--- src/rtl/receive_engine_pkg.sv ---
// Shared UART definitions: receiver FSM states, frame bit counts and the bit-period width
// that the transmit engine also uses.
package uart_pkg;

  localparam int unsigned BAUD_W = 19;

  localparam logic [3:0] BITS_7 = 4'd7;
  localparam logic [3:0] BITS_8 = 4'd8;

  typedef enum logic [1:0] {
    IDLE,
    START,
    DATA,
    DONE
  } rx_state_t;

  // Number of bits sampled after the start bit: data + optional parity + stop.
  function automatic logic [3:0] frame_bits(input logic eight, input logic pen);
    return (eight ? BITS_8 : BITS_7) + {3'b000, pen} + 4'd1;
  endfunction

endpackage

--- src/rtl/receive_engine_if.sv ---
// Host read port of the UART receive engine: the character, its status flags and the read strobe.
interface receive_engine_if;

  logic       read;
  logic [7:0] rx_data;
  logic       RxRdy;
  logic       PERR;
  logic       FERR;
  logic       OVF;

  modport master (output read, input rx_data, RxRdy, PERR, FERR, OVF);
  modport slave  (input read, output rx_data, RxRdy, PERR, FERR, OVF);

endinterface

--- src/rtl/receive_engine_rx_sync.sv ---
// Two-flop synchronizer for the asynchronous serial line; presets to the idle (high) level.
module rx_sync (
  input  logic clk,
  input  logic reset,
  input  logic d,
  output logic q
);

  logic meta;

  always_ff @(posedge clk or posedge reset) begin
    if (reset) begin
      meta <= 1'b1;
      q    <= 1'b1;
    end else begin
      meta <= d;
      q    <= meta;
    end
  end

endmodule

--- src/rtl/receive_engine.sv ---
// UART receive engine: deserializes rx into a byte, checks parity/stop and flags it to the host.
// Build option RX_START_CHECK_EN: re-check the start bit at mid-bit and drop false starts.
module receive_engine
  import uart_pkg::*;
(
  input  logic              clk,
  input  logic              reset,
  input  logic              rx,
  input  logic              eight,
  input  logic              pen,
  input  logic              ohel,
  input  logic [BAUD_W-1:0] baud_out,
  receive_engine_if.slave   host
);

  localparam logic [BAUD_W-1:0] CNT_ONE = 1;

  logic              rxs;
  logic              rxs_d;
  rx_state_t         state_q, state_d;
  logic [BAUD_W-1:0] cnt_q, cnt_d;
  logic [3:0]        bit_q, bit_d;
  logic [9:0]        shift_q, shift_d;
  logic [3:0]        nbits;
  logic [BAUD_W-1:0] half;
  logic              done;
  logic [7:0]        data_bits;
  logic              par_bit;
  logic              perr;

  rx_sync u_sync (
    .clk   (clk),
    .reset (reset),
    .d     (rx),
    .q     (rxs)
  );

  assign nbits = frame_bits(eight, pen);
  assign half  = baud_out >> 1;

  always_ff @(posedge clk or posedge reset) begin
    if (reset) begin
      state_q <= IDLE;
      cnt_q   <= '0;
      bit_q   <= '0;
      shift_q <= '0;
      rxs_d   <= 1'b1;
    end else begin
      state_q <= state_d;
      cnt_q   <= cnt_d;
      bit_q   <= bit_d;
      shift_q <= shift_d;
      rxs_d   <= rxs;
    end
  end

  always_comb begin
    state_d = state_q;
    cnt_d   = cnt_q;
    bit_d   = bit_q;
    shift_d = shift_q;
    done    = 1'b0;
    unique case (state_q)
      IDLE: begin
        // Registered falling edge: a line stuck low after a framing error never retriggers.
        if (rxs_d && !rxs) begin
          state_d = START;
          cnt_d   = '0;
          bit_d   = '0;
        end
      end
      START: begin
        if (cnt_q == half) begin
          cnt_d = '0;
`ifdef RX_START_CHECK_EN
          state_d = rxs ? IDLE : DATA;
`else
          state_d = DATA;
`endif
        end else begin
          cnt_d = cnt_q + CNT_ONE;
        end
      end
      DATA: begin
        if (cnt_q == baud_out) begin
          cnt_d   = '0;
          shift_d = {rxs, shift_q[9:1]};
          bit_d   = bit_q + 4'd1;
          if (bit_d == nbits) state_d = DONE;
        end else begin
          cnt_d = cnt_q + CNT_ONE;
        end
      end
      DONE: begin
        done    = 1'b1;
        state_d = IDLE;
      end
    endcase
  end

  // The last sampled bit (stop) always sits in shift_q[9]; earlier bits stack below it.
  always_comb begin
    data_bits = '0;
    par_bit   = 1'b0;
    unique case ({eight, pen})
      2'b11: begin data_bits = shift_q[7:0];          par_bit = shift_q[8]; end
      2'b10: begin data_bits = shift_q[8:1];          par_bit = 1'b0;       end
      2'b01: begin data_bits = {1'b0, shift_q[7:1]};  par_bit = shift_q[8]; end
      2'b00: begin data_bits = {1'b0, shift_q[8:2]};  par_bit = 1'b0;       end
    endcase
    perr = pen & (par_bit != ((^data_bits) ^ ohel));
  end

  always_ff @(posedge clk or posedge reset) begin
    if (reset) begin
      host.rx_data <= '0;
      host.RxRdy   <= 1'b0;
      host.PERR    <= 1'b0;
      host.FERR    <= 1'b0;
      host.OVF     <= 1'b0;
    end else if (done) begin
      host.rx_data <= data_bits;
      host.PERR    <= perr;
      host.FERR    <= ~shift_q[9];
      host.RxRdy   <= 1'b1;
      host.OVF     <= host.read ? 1'b0 : (host.OVF | host.RxRdy);
    end else if (host.read) begin
      host.RxRdy <= 1'b0;
      host.OVF   <= 1'b0;
    end
  end

endmodule
--- src/flat_wrapper.sv ---
// flat-port wrapper written by rule: the top's interface ports become plain ports
module receive_engine_flat import uart_pkg::*;
  (clk, reset, rx, eight, pen, ohel, baud_out, host_read, host_rx_data, host_RxRdy, host_PERR, host_FERR, host_OVF);
  receive_engine_if host_i ();
  input  logic clk;
  input  logic reset;
  input  logic rx;
  input  logic eight;
  input  logic pen;
  input  logic ohel;
  input  logic [BAUD_W-1:0] baud_out;
  input wire logic [$bits(host_i.read)-1:0] host_read;
  output wire logic [$bits(host_i.rx_data)-1:0] host_rx_data;
  output wire logic [$bits(host_i.RxRdy)-1:0] host_RxRdy;
  output wire logic [$bits(host_i.PERR)-1:0] host_PERR;
  output wire logic [$bits(host_i.FERR)-1:0] host_FERR;
  output wire logic [$bits(host_i.OVF)-1:0] host_OVF;
  assign host_i.read = host_read;
  assign host_rx_data = host_i.rx_data;
  assign host_RxRdy = host_i.RxRdy;
  assign host_PERR = host_i.PERR;
  assign host_FERR = host_i.FERR;
  assign host_OVF = host_i.OVF;
  receive_engine u_core (.clk(clk), .reset(reset), .rx(rx), .eight(eight), .pen(pen), .ohel(ohel), .baud_out(baud_out), .host(host_i));
endmodule
--- config.mk ---
export PLATFORM = asap7
export DESIGN_NAME = receive_engine_flat
export DESIGN_NICKNAME = d
export VERILOG_FILES = /design/src/rtl/receive_engine_pkg.sv /design/src/rtl/receive_engine_if.sv /design/src/rtl/receive_engine_rx_sync.sv /design/src/rtl/receive_engine.sv /design/src/flat_wrapper.sv
export SDC_FILE = /design/constraint.sdc
export NUM_CORES = 1
export LEC_CHECK = 0
export ABC_AREA = 1
export BUFFER_PORTS_ARGS = -buffer_cell BUFx4_ASAP7_75t_R
export CAP_MARGIN = 20
export CORE_ASPECT_RATIO = 1.2
export CORE_MARGIN = 3
export CORE_UTILIZATION = 55
export CORNER = WC
export DETAILED_ROUTE_END_ITERATION = 12
export MAX_ROUTING_LAYER = M5
export PLACE_DENSITY = 0.77
export REMOVE_ABC_BUFFERS = 1
export SLEW_MARGIN = 30
export SYNTH_ARGS = -nofsm -noshare
export SYNTH_HDL_FRONTEND = slang
export SYNTH_SLANG_ARGS = --single-unit
--- constraint.sdc ---
# times in ps, capacitances in fF
create_clock -name clk -period 880 [get_ports clk]
set_input_delay 0 -clock clk [delete_from_list [all_inputs] [get_ports clk]]
set_output_delay 0 -clock clk [all_outputs]
set_load 1 [all_outputs]
**Word-level counts from Yosys, hierarchy flattened**

Index checks and enable logic that the tools add are counted.

- Flip-flop bits (word level): 50
- Bits of input ports: 26
- Output and inout bits: 12
- Logic and storage cells: 68

- Add/subtract/negate cells: 4
- Equality and inequality tests: 14
- Mux-type cells: 20
- Bitwise logic cells: 4
- Reductions and logical operators: 14

Operators by type and width:

| operator | count |
|---|---|
| $mux 19 | 3 |
| $pmux 19 s3 | 1 |
| $pmux 8 s4 | 1 |
| $add 19x1->19 const B | 1 |
| $eq 19x18->1 | 1 |
| $eq 19x19->1 | 1 |
| $mux 4 | 3 |
| $add 4x1->4 const B | 2 |
| $eq 2x2->1 const B | 4 |
| $mux 2 | 4 |
| $ne 2x1->1 const B | 4 |
| $pmux 2 s4 | 1 |
| $pmux 4 s2 | 1 |
| $reduce_xor 8->1 | 1 |
| $mux 1 | 5 |
| $add 4x1->4 | 1 |
| $eq 2x1->1 const B | 2 |
| $eq 4x4->1 | 1 |
| $logic_not 2->1 | 2 |
| $reduce_and 2->1 | 2 |
| $reduce_and 4->1 | 1 |
| $reduce_bool 2->1 | 2 |
| $reduce_or 2->1 | 2 |
| $reduce_and 3->1 | 1 |
| other kinds (9) | 9 |

**Depth between registers and ports, before layout**

Gate-level depths: netlist (run 1).

- Depth in word-level cells: 7
- Mapped depth: 11

**Cells and area by module**

From an unflattened synthesis (run 1), not the netlist that was laid out.

- Cells, all modules: 439
- Area, all modules: 58.539 um^2

Modules (own cells, without submodules):

| module | times used | cells an instance | area an instance (um^2) | sequential area each (um^2) |
|---|---|---|---|---|
| receive_engine | 1 | 433 | 57.518 | 18.196 |
| rx_sync | 1 | 6 | 1.021 | 0.758 |

**Least setup slack after synthesis (run 1)**

Ideal clock, no wire load.

- Path kind: register to register
- Start point: register u_core.cnt_q[0]
- End point: register u_core.cnt_q[12]
- Data arrival time: 422.7 ps
- Data required time: 842.3 ps
- Path slack: 419.6 ps
- Stages on the path, launching flop included: 10
- Path buffers: 0
- Cells stage by stage: DFFASRHQNx1 INVx2 AND3x1 AND4x1 NAND2x1 INVx1 NAND2x1 NOR2x1 XOR2x2 AOI21x1

- Cells in the longest elaborated chain, start to end: 3
- Elaborated cells on any way between the ends: 6

RTL lines:

| item | RTL line | RTL |
|---|---|---|
| start: declaration | receive_engine.sv:21 | `logic [BAUD_W-1:0] cnt_q, cnt_d;` |
| start signal: assignment | receive_engine.sv:50 | `cnt_q <= cnt_d;` |
| $add 19x1->19, or another cell as far along | receive_engine.sv:81, receive_engine.sv:91 |  |
| $mux 19 (on tied branches) | receive_engine.sv:85, receive_engine.sv:73 |  |
| $pmux 19 s3 (*) | receive_engine.sv:63 | `unique case (state_q)` |

Mark *: on every way between the ends. The rest lies on a longest branch, timed or not.
A chain may end at the register's enable or synchronous reset.

**Final worst setup path (run 1)**

- Start point: register u_core.u_sync.q
- End point: register u_core.cnt_q[12]

- Cells in the longest elaborated chain, start to end: 4

RTL lines:

| item | RTL line | RTL |
|---|---|---|
| start: declaration | receive_engine_rx_sync.sv:6 | `output logic q` |
| start signal: assignment | receive_engine_rx_sync.sv:17 | `q <= meta;` |
| $logic_not 1->1 | receive_engine.sv:66 | `if (rxs_d && !rxs) begin` |
| $logic_and 1x1->1 | receive_engine.sv:66 |  |
| $ne 2x1->1 (no source line) | -- |  |
| $reduce_and 2->1 (no source line) | -- |  |

Every way passes these cells.

==> results of run 1 <==
## how the worst min path moves through the flow
stage | startpoint | to | slack [ps] | cells past startpoint
6_report | ohel | u_core.host.PERR$_DFFE_PP0P_ | 8 | 7
5_1_grt | ohel | u_core.host.PERR$_DFFE_PP0P_ | 3 | 6
4_1_cts | eight | u_core.host.rx_data[7]$_DFFE_PP0P_ | 0.2 | 5
3_5_place_dp | rx | u_core.u_sync.meta$_DFF_PP1_ | 19 | 1
3_3_place_gp | rx | u_core.u_sync.meta$_DFF_PP1_ | 19 | 1
2_1_floorplan | rx | u_core.u_sync.meta$_DFF_PP1_ | -19 | 0
## repair_timing
item,CTS,global route
hold buffers,13,3
endpoints found under the setup margin,0,0
hold endpoints to repair,27,12
## registers in the layout, summed over array words and instances, names as in the netlist
register,flops
u_core.rxs_d,1
u_core.state_q,2
u_core.host.PERR,1
u_core.bit_q,4
u_core.host.OVF,1
u_core.host.rx_data,8
u_core.u_sync.q,1
u_core.shift_q,10
u_core.u_sync.meta,1
u_core.host.FERR,1
u_core.cnt_q,19
u_core.host.RxRdy,1
## synth_stat cells (3+ instances only)
| cell | n |
|---|---|
| INVx1 | 52 |
| DFFASRHQNx1 | 50 |
| NOR2x1 | 39 |
| AO21x1 | 34 |
| NAND2x1 | 31 |
| XOR2x2 | 27 |
| XNOR2x2 | 20 |
| AOI21x1 | 19 |
| OAI21x1 | 12 |
| AND3x1 | 8 |
| OR3x1 | 8 |
| BUFx2 | 6 |
| NOR3x1 | 6 |
| AND2x2 | 5 |
| NAND2x2 | 5 |
| OA21x2 | 5 |
| AO22x1 | 4 |
| NAND3x1 | 4 |
| OAI22x1 | 4 |
| OR4x1 | 4 |
| AND4x1 | 3 |
| BUFx12f | 3 |
## cell usage in the layout (no fill, tap or decap), types with 2 or more instances in the layout
| master | n |
|---|---|
| AO22x1 | 4 |
| NOR3x1 | 6 |
| NAND2x1 | 31 |
| TIEHIx1 | 50 |
| OR3x1 | 8 |
| OR4x1 | 4 |
| NOR2x1 | 39 |
| AND2x2 | 5 |
| BUFx4 | 37 |
| OA21x2 | 5 |
| AOI21x1 | 19 |
| NOR2x2 | 2 |
| NAND3x1 | 4 |
| INVx1 | 51 |
| INVx2 | 3 |
| BUFx2 | 24 |
| OAI22x1 | 4 |
| AND3x1 | 8 |
| DFFASRHQNx1 | 50 |
| XOR2x1 | 2 |
| OAI21x1 | 12 |
| AND4x1 | 3 |
| XNOR2x1 | 2 |
| NAND2x2 | 5 |
| OR2x2 | 2 |
| XNOR2x2 | 20 |
| XOR2x2 | 27 |
| AO21x1 | 34 |
## logic make-up (layout without fill, tap and decap cells)
kind of cell / after synthesis / after routing / share of synthesized area
AO/OA/AOI/OAI: 84 / 84 / 0.176
other: 1 / 50 / 0.000848
flip-flops: 50 / 50 / 0.367
XOR/XNOR: 51 / 51 / 0.160
buffers and inverters: 65 / 119 / 0.0732
AND/OR/NAND/NOR: 117 / 117 / 0.222
## power breakdown
group | total, mW | switching [mW] | internal, mW
sequential | 0.0467 | 0.00539 | 0.0412
combinational | 0.0672 | 0.0412 | 0.0254
clock | 0.0267 | 0.0178 | 0.00885
## critical path, stage by stage, from the launching register on
cell	delay, ps
DFFASRHQNx1	112
INVx3	19
OR2x2	32
AND3x1	53
NOR2x2	85
NAND2x1	56
INVx1	41
NAND2x1	35
NOR2x1	22
XOR2x2	48
AOI21x1	19
## cell type report
type	count	area, µm²
Clock inverter	2	0.204
Timing Repair Buffer	56	5.16
Sequential cell	50	19.0
Tap cell	76	2.22
Clock buffer	6	0.539
Multi-Input combinational cell	252	28.8
Tie cell	50	2.19
Fill cell	488	29.8
Inverter	55	2.48
## per-stage QoR
stage | worst slack [ps] | cells | cell area (µm²)
4_1_cts | 331 | 544 | 60.3
3_5_place_dp | 335 | 523 | 58.6
5_1_grt | 307 | 547 | 60.6
3_3_place_gp | 344 | 523 | 58.6
2_1_floorplan | 255 | 407 | 52.4
6_report | 327 | 547 | 60.6
## routing by layer
layer	wire length (µm)	track usage
M4	77	0.0207
M5	35	0.0144
M2	325	0.0889
M7	0	-
M6	0	-
M3	516	0.106
==> run metrics, run 1 <==
Post-CTS Setup Bufs=0; Clock Latency Late Sink=92 ps; clock-pin slew on the worst setup and hold paths=80 ps; Core Area=90.3 µm²; LEAKAGE=636 nW; layout net count=496; Fin. Hold Viols=0; crit start category=flip-flop; critical path arrival=615 ps; drt total wl=956 µm; area of the die=246 µm²; total track usage=0.0620; number of max-cap violations=0; HP Class=primary input to flip-flop; H-tree Lvls=2; Pwr Density=2320 mW/mm²; ys flop type=DFFASRHQNx1; Worst R2R End=u_core.cnt_q[12]$_DFFE_PP0P_; f_max=1810 MHz; share of cells above drive strength 1=0.293; Worst Setup EP=u_core.cnt_q[12]$_DFFE_PP0P_; Vias/cell=6.03; gp weighted congestion=0.549; WS Path Type=flip-flop to flip-flop; Worst VDD drop=1080 µV; DRC=0; post-route total power=141 µW; FF-to-FF setup slack=327 ps; area grow syn2layout=17.4%; Iter 0 DRT Violations=37; post-route minimum period=553 ps; Wirelength per Cell=1.75 µm; initial core utilization=0.571; vias in the first global route=3214; Rows=38; status=complete, no violations; first-pass GRT wire length=1560 µm; Syn Inst Count=368; TritonCTS Buffers=5; Worst Tran Pin Value=205 ps; Critical Path RT=943 ps; sequential fraction of the synthesis area=0.367; yosys warns=1; post_cts resized=0; Port-buffer cells=37; gr ovfl total=0; Worst slew margin=0.359; Layout Skew=13.3 ps; chip height=16.6 µm; Synth Register Bits=50; I/O pin count=38; Worst R2R Path Depth=10; drt pass-1 iters=3; Max FO, Critical Path=24; top cell type's share of synthesized area=0.367; fraction of registers with async set/reset=1.00; Detail Route Antenna Nets=0; synth top area cells=DFFASRHQNx1 (37%), XOR2x2 (8.4%), NOR2x1 (6.6%), XNOR2x2 (6.2%), AO21x1 (5.8%); Period Utilization, post-route=0.628; Yosys top cell by area=DFFASRHQNx1; CTS Buffer Depth=2; Pins Over Slew Limit=0; area of the mapped netlist=51.6 µm²; # setup viols final=0; final core utilization=0.670; minimum hold slack=8.00 ps; diode count=0; Reg-to-Reg Start=u_core.u_sync.q$_DFF_PP1_; post-DP HPWL=766 µm; crit end category=flip-flop; via count=3299; RSZ-0062 raised after global routing=no; syn avg cell area=0.140 µm²; CTS tree=built; CTS Sinks=50; DIE WIDTH=14.8 µm; Netlist cell types=36; clk root buf=BUFx2; Critical path origin=u_core.u_sync.q$_DFF_PP1_; TNS Setup=0 ps; largest net degree at the start of global routing=28
No activity file was read; power rests on OpenSTA's default activity.
==> inputs of run 2 (changes only) <==
CORE_UTILIZATION = 54   (was 55)
PLACE_DENSITY = 0.78   (was 0.77)
clock period = 477 ps   (was 880 ps; I/O delays follow)
==> run metrics, run 2 (synthesis gave the netlist of run 1 again) <==
via count=3344 (+1.4%); worst hold endpoint=u_core.host.rx_data[7]$_DFFE_PP0P_; layout net count=514 (+3.6%); WS Path Type=flip-flop to flip-flop; Seq. cell area=19.0 µm² (unchanged); vias in the first global route=3271 (+1.8%); minimum hold slack=4.67 ps (-3.32 ps); Pins Over Slew Limit=0 (unchanged); Worst slew margin=0.580 (+0.221); Fin. Hold Viols=0 (unchanged); most frequent cells in the layout=INVx1 (50), DFFASRHQNx1 (50), TIEHIx1 (50); Worst R2R Path Depth=7 (-3); multi-input logic area=28.8 µm² (+0.10%); diode count=0 (unchanged); f_max=2170 MHz (+20%); Core Area=90.9 µm² (+0.61%); critical path arrival=522 ps (-94 ps); Critical path origin=u_core.cnt_q[7]$_DFFE_PP0P_; FF-to-FF setup slack=16 ps (-312 ps); Clock Latency Late Sink=90 ps (-2 ps); CTS Buffer Depth=2 (unchanged); Detail Route M3 WL=531 µm (+2.9%); post-route minimum period=461 ps (-91.3 ps); drt total wl=974 µm (+1.9%); gr ovfl total=0 (unchanged); drt pass-1 iters=4 (+1); CTS tree=built; Vias/cell=5.92 (-1.9%); Iter 0 DRT Violations=65 (+76%); total track usage=0.0605 (-0.00145); Worst Hold Launch=eight; M4 WL=90 µm (+17%); biggest regs=u_core.cnt_q x19, u_core.shift_q x10, u_core.host.rx_data x8; share of cells above drive strength 1=0.325 (+0.0322); Detail Route Antenna Nets=0 (unchanged); DIE WIDTH=14.9 µm (+0.55%); Reg-to-Reg Start=u_core.cnt_q[7]$_DFFE_PP0P_; area grow syn2layout=21.0%; LEAKAGE=674 nW (+6.1%); first-pass GRT wire length=1550 µm (-1.2%); H-tree Lvls=2 (unchanged); area of the die=249 µm² (+1.1%); post-DP HPWL=793 µm (+3.5%); CTS Sinks=50 (unchanged); max reg flops=19 (unchanged); clk root buf=BUFx2; Non-Filler Instances=565 (+3.3%); Worst R2R End=u_core.cnt_q[14]$_DFFE_PP0P_; initial core utilization=0.568 (-0.00348); Largest Register=u_core.cnt_q; crit start category=flip-flop; status=complete, no violations; I/O pin count=38 (unchanged); gp weighted congestion=0.571 (+4.0%); clock-pin slew on the worst setup and hold paths=76 ps (-3 ps); Port-buffer cells=37 (unchanged); Worst Tran Pin Value=134 ps (-70.8 ps); Wirelength per Cell=1.72 µm (-1.4%); Pwr Density=4530 mW/mm² (+95%); crit end category=flip-flop; DRC=0 (unchanged); Layout Skew=10.7 ps (-2.62 ps); HP Class=primary input to flip-flop; Routed M2 length=322 µm (-0.92%); Critical Path RT=537 ps (-405 ps); chip height=16.7 µm (+0.59%); RSZ-0062 raised after global routing=no; Worst VDD drop=1990 µV (+83%); # setup viols final=0 (unchanged); fillers=461 (-5.5%); Period Utilization, post-route=0.967 (+0.339); number of max-cap violations=0 (unchanged); Rows=38 (unchanged); Hold Path Cell Cnt=5 (-2); largest net degree at the start of global routing=31 (+11%); TritonCTS Buffers=5 (unchanged); Max FO, Critical Path=5 (-79%); placed insts=537 (+2.7%)
## run 2: cell types whose count changed in the layout (fill, tap and decap cells not counted), sizes merged
cell | before | now
BUF | 62 | 80
## run 2: critical path, cell delays in order, from the launching register on
cell,delay (ps)
DFFASRHQNx1,136
NOR2x1,31
AND3x1,53
AND3x2,56
NAND2x1,28
OR3x1,58
XOR2x2,49
AOI21x1,19
## run 2: what timing repair did
action | CTS | global route
setup buffers | 0 | 5
hold endpoints to repair | 33 | 15
hold buffers | 11 | 2
setup endpoints to repair | 0 | 18
gates resized for setup | 0 | 3
## run 2: layout make-up
class,count,area share
multi-input combinational,252,0.462
sequential,50,0.304
timing repair buffer,74,0.112
inverter,55,0.0400
tap,76,0.0355
tie,50,0.0350
clock buffer,6,0.00864
clock inverter,2,0.00327
## run 2: metal layers
metal	GRT usage	part of all wire	up-vias
M2	0.0851	0.33	1831
M4	0.0214	0.092	24
M1	-	-	1359
M7	-	0	-
M5	0.0141	0.031	0
M3	0.104	0.55	130
M6	-	0	0
## run 2: worst max-delay path by stage
stage | to | slack [ps]
3_3_place_gp | u_core.cnt_q[14]$_DFFE_PP0P_ | 20
6_report | u_core.cnt_q[14]$_DFFE_PP0P_ | 16
4_1_cts | u_core.cnt_q[14]$_DFFE_PP0P_ | 7
2_1_floorplan | u_core.cnt_q[12]$_DFFE_PP0P_ | -148
3_5_place_dp | u_core.cnt_q[12]$_DFFE_PP0P_ | 14
5_1_grt | u_core.cnt_q[14]$_DFFE_PP0P_ | 2
## run 2: power breakdown
group / internal (mW) / total (mW) / switching, mW / leakage, nW
clock: 0.0165 / 0.0492 / 0.0327 / 11.6
sequential: 0.0761 / 0.0839 / 0.00772 / 98.3
combinational: 0.0652 / 0.149 / 0.0835 / 564
## run 2: per-stage QoR
| stage | util | instance area (µm²) | worst slack (ps) | power, mW | setup TNS (ps) |
|---|---|---|---|---|---|
| final | 0.687 | 62.4 | 15.6 | 0.282 | 0 |
| after global routing | 0.687 | 62.4 | 2.38 | 0.294 | 0 |
| after CTS | 0.675 | 61.3 | 6.67 | 0.271 | 0 |
| after detailed placement | 0.658 | 59.8 | 14.5 | 0.221 | 0 |
| after global placement | 0.658 | 59.8 | 20.2 | 0.220 | 0 |
| after floorplan | - | 52.4 | -148 | 0.182 | -1496 |
==> inputs of run 3 (changes only) <==
clock period = 380 ps   (was 477 ps; I/O delays follow)
==> run metrics, run 3 (synthesis gave the netlist of run 1 again) <==
TNS Setup=-1882 ps (-1882 ps); gr ovfl total=0 (unchanged); area grow syn2layout=33.1%; largest net degree at the start of global routing=32 (+3.2%); most frequent cells in the layout=BUFx2 (88), DFFASRHQNx1 (50), TIEHIx1 (50); Period Utilization, post-route=1.18 (+0.212); DIE WIDTH=14.9 µm (unchanged); via count=3717 (+11%); Pins Over Slew Limit=0 (unchanged); crit end category=flip-flop; Worst Tran Pin Value=140 ps (+6.06 ps); Non-Filler Instances=636 (+13%); Rows=38 (unchanged); post-route setup slack=-68.1 ps (-83.7 ps); vias in the first global route=3690 (+13%); drt pass-1 iters=4 (unchanged); Wirelength per Cell=1.67 µm (-3.0%); placed inst area=65.1 µm² (+8.8%); drt total wl=1060 µm (+9.2%); share of cells above drive strength 1=0.420 (+0.0945); Fin. Hold Viols=0 (unchanged); first-pass GRT wire length=1740 µm (+13%); HP Class=primary input to flip-flop; gp weighted congestion=0.561 (-1.7%); Max FO, Critical Path=4 (-1); CTS tree=built; CTS Buffer Depth=2 (unchanged); clk root buf=BUFx2; Layout Skew=13.0 ps (+2.31 ps); critical path arrival=507 ps (-15 ps); H-tree Lvls=2 (unchanged); WS Path Type=flip-flop to flip-flop; DRC=0 (unchanged); Pwr Density=5610 mW/mm² (+24%); LEAKAGE=826 nW (+23%); most common cell after layout, fill and taps aside=BUFx2; # setup viols final=36 (+36); initial core utilization=0.568 (unchanged); post-route minimum period=448 ps (-13.3 ps); Port-buffer cells=37 (unchanged); final core utilization=0.756 (+0.0688); chip height=16.7 µm (unchanged); post-DP HPWL=862 µm (+8.7%); biggest regs=u_core.cnt_q x19, u_core.shift_q x10, u_core.host.rx_data x8; Largest Register=u_core.cnt_q; failing checks=negative setup slack; status=complete, but fails checks; area of the die=249 µm² (unchanged); Clock Latency Late Sink=93 ps (+4 ps); RSZ-0062 raised after global routing=yes; Iter 0 DRT Violations=62 (-4.6%); diode count=0 (unchanged); Vias/cell=5.84 (-1.3%); minimum hold slack=4.56 ps (-0.119 ps); Core Area=90.9 µm² (unchanged); Worst slew margin=0.561 (-0.0189); layout net count=585 (+14%); max reg flops=19 (unchanged); Critical Path RT=439 ps (-99 ps); CTS Sinks=50 (unchanged); post-route design area=68.7 µm² (+10%); TritonCTS Buffers=5 (unchanged); number of max-cap violations=0 (unchanged); I/O pin count=38 (unchanged); placed insts=602 (+12%); total track usage=0.0681 (+0.00752); clock-pin slew on the worst setup and hold paths=82 ps (+6 ps); Detail Route Antenna Nets=0 (unchanged); Worst VDD drop=2940 µV (+48%); crit start category=flip-flop; f_max=2230 MHz (+3.0%)
run 3: cell types whose count changed in the layout (fill, tap and decap cells not counted), sizes merged:
cell  before  now
BUF       80  150
INV       57   58
run 3: worst paths after layout:
check	end	slack, ps	startpoint	depth (start not counted)
worst max-delay path	u_core.cnt_q[17]$_DFFE_PP0P_	-68	u_core.cnt_q[1]$_DFFE_PP0P_	9
min in group asynchronous	u_core.u_sync.meta$_DFF_PP1_	13	reset	6
max in group asynchronous	u_core.cnt_q[18]$_DFFE_PP0P_	250	reset	7
worst min-delay path	u_core.host.PERR$_DFFE_PP0P_	5	ohel	6
worst min register to register	u_core.u_sync.q$_DFF_PP1_	65	u_core.u_sync.meta$_DFF_PP1_	1
worst max register to register	u_core.cnt_q[17]$_DFFE_PP0P_	-68	u_core.cnt_q[1]$_DFFE_PP0P_	9
run 3: timing repair:
item | 4_1_cts | 5_1_grt
pin swaps | 17 | 19
hold endpoints to repair | 24 | 0
resized for setup | 10 | 18
setup endpoints to repair | 36 | 36
hold buffers | 16 | 0
setup buffers | 7 | 3
cloned | 1 | 0
run 3: layout make-up:
class,count,area (µm²)
Clock buffer,5,0.365
Clock inverter,3,0.306
Fill cell,451,22.2
Inverter,55,2.52
Multi-Input combinational cell,252,29.2
Sequential cell,50,19.0
Tap cell,76,2.22
Tie cell,50,2.19
Timing Repair Buffer,145,12.9
run 3: per-stage QoR:
stage	power [mW]	worst slack [ps]
4_1_cts	0.383	-63.2
6_report	0.385	-68.1
5_1_grt	0.401	-75.4
3_5_place_dp	0.316	-49.1
3_3_place_gp	0.313	-43.1
2_1_floorplan	0.228	-245
run 3: worst max-delay path: stages (launching register included):
cell	delay, ps
DFFASRHQNx1	115
BUFx2	48
XOR2x2	42
AND4x1	28
AND2x4	32
AO21x2	42
INVx2	18
NOR2x2	28
BUFx6f	37
OAI22x1	21
run 3: metal layers:
layer | routed length (µm) | global-route usage | up-vias
M1 | - | - | 1501
M4 | 100 | 0.0202 | 25
M3 | 570 | 0.118 | 166
M5 | 37 | 0.0153 | 0
M6 | 0 | - | 0
M7 | 0 | - | -
M2 | 354 | 0.0978 | 2025
run 3: report_power, final:
part | internal (mW) | switching [mW]
logic | 0.107 | 0.116
registers | 0.0955 | 0.00832
clock network | 0.0152 | 0.0432
total | 0.217 | 0.167
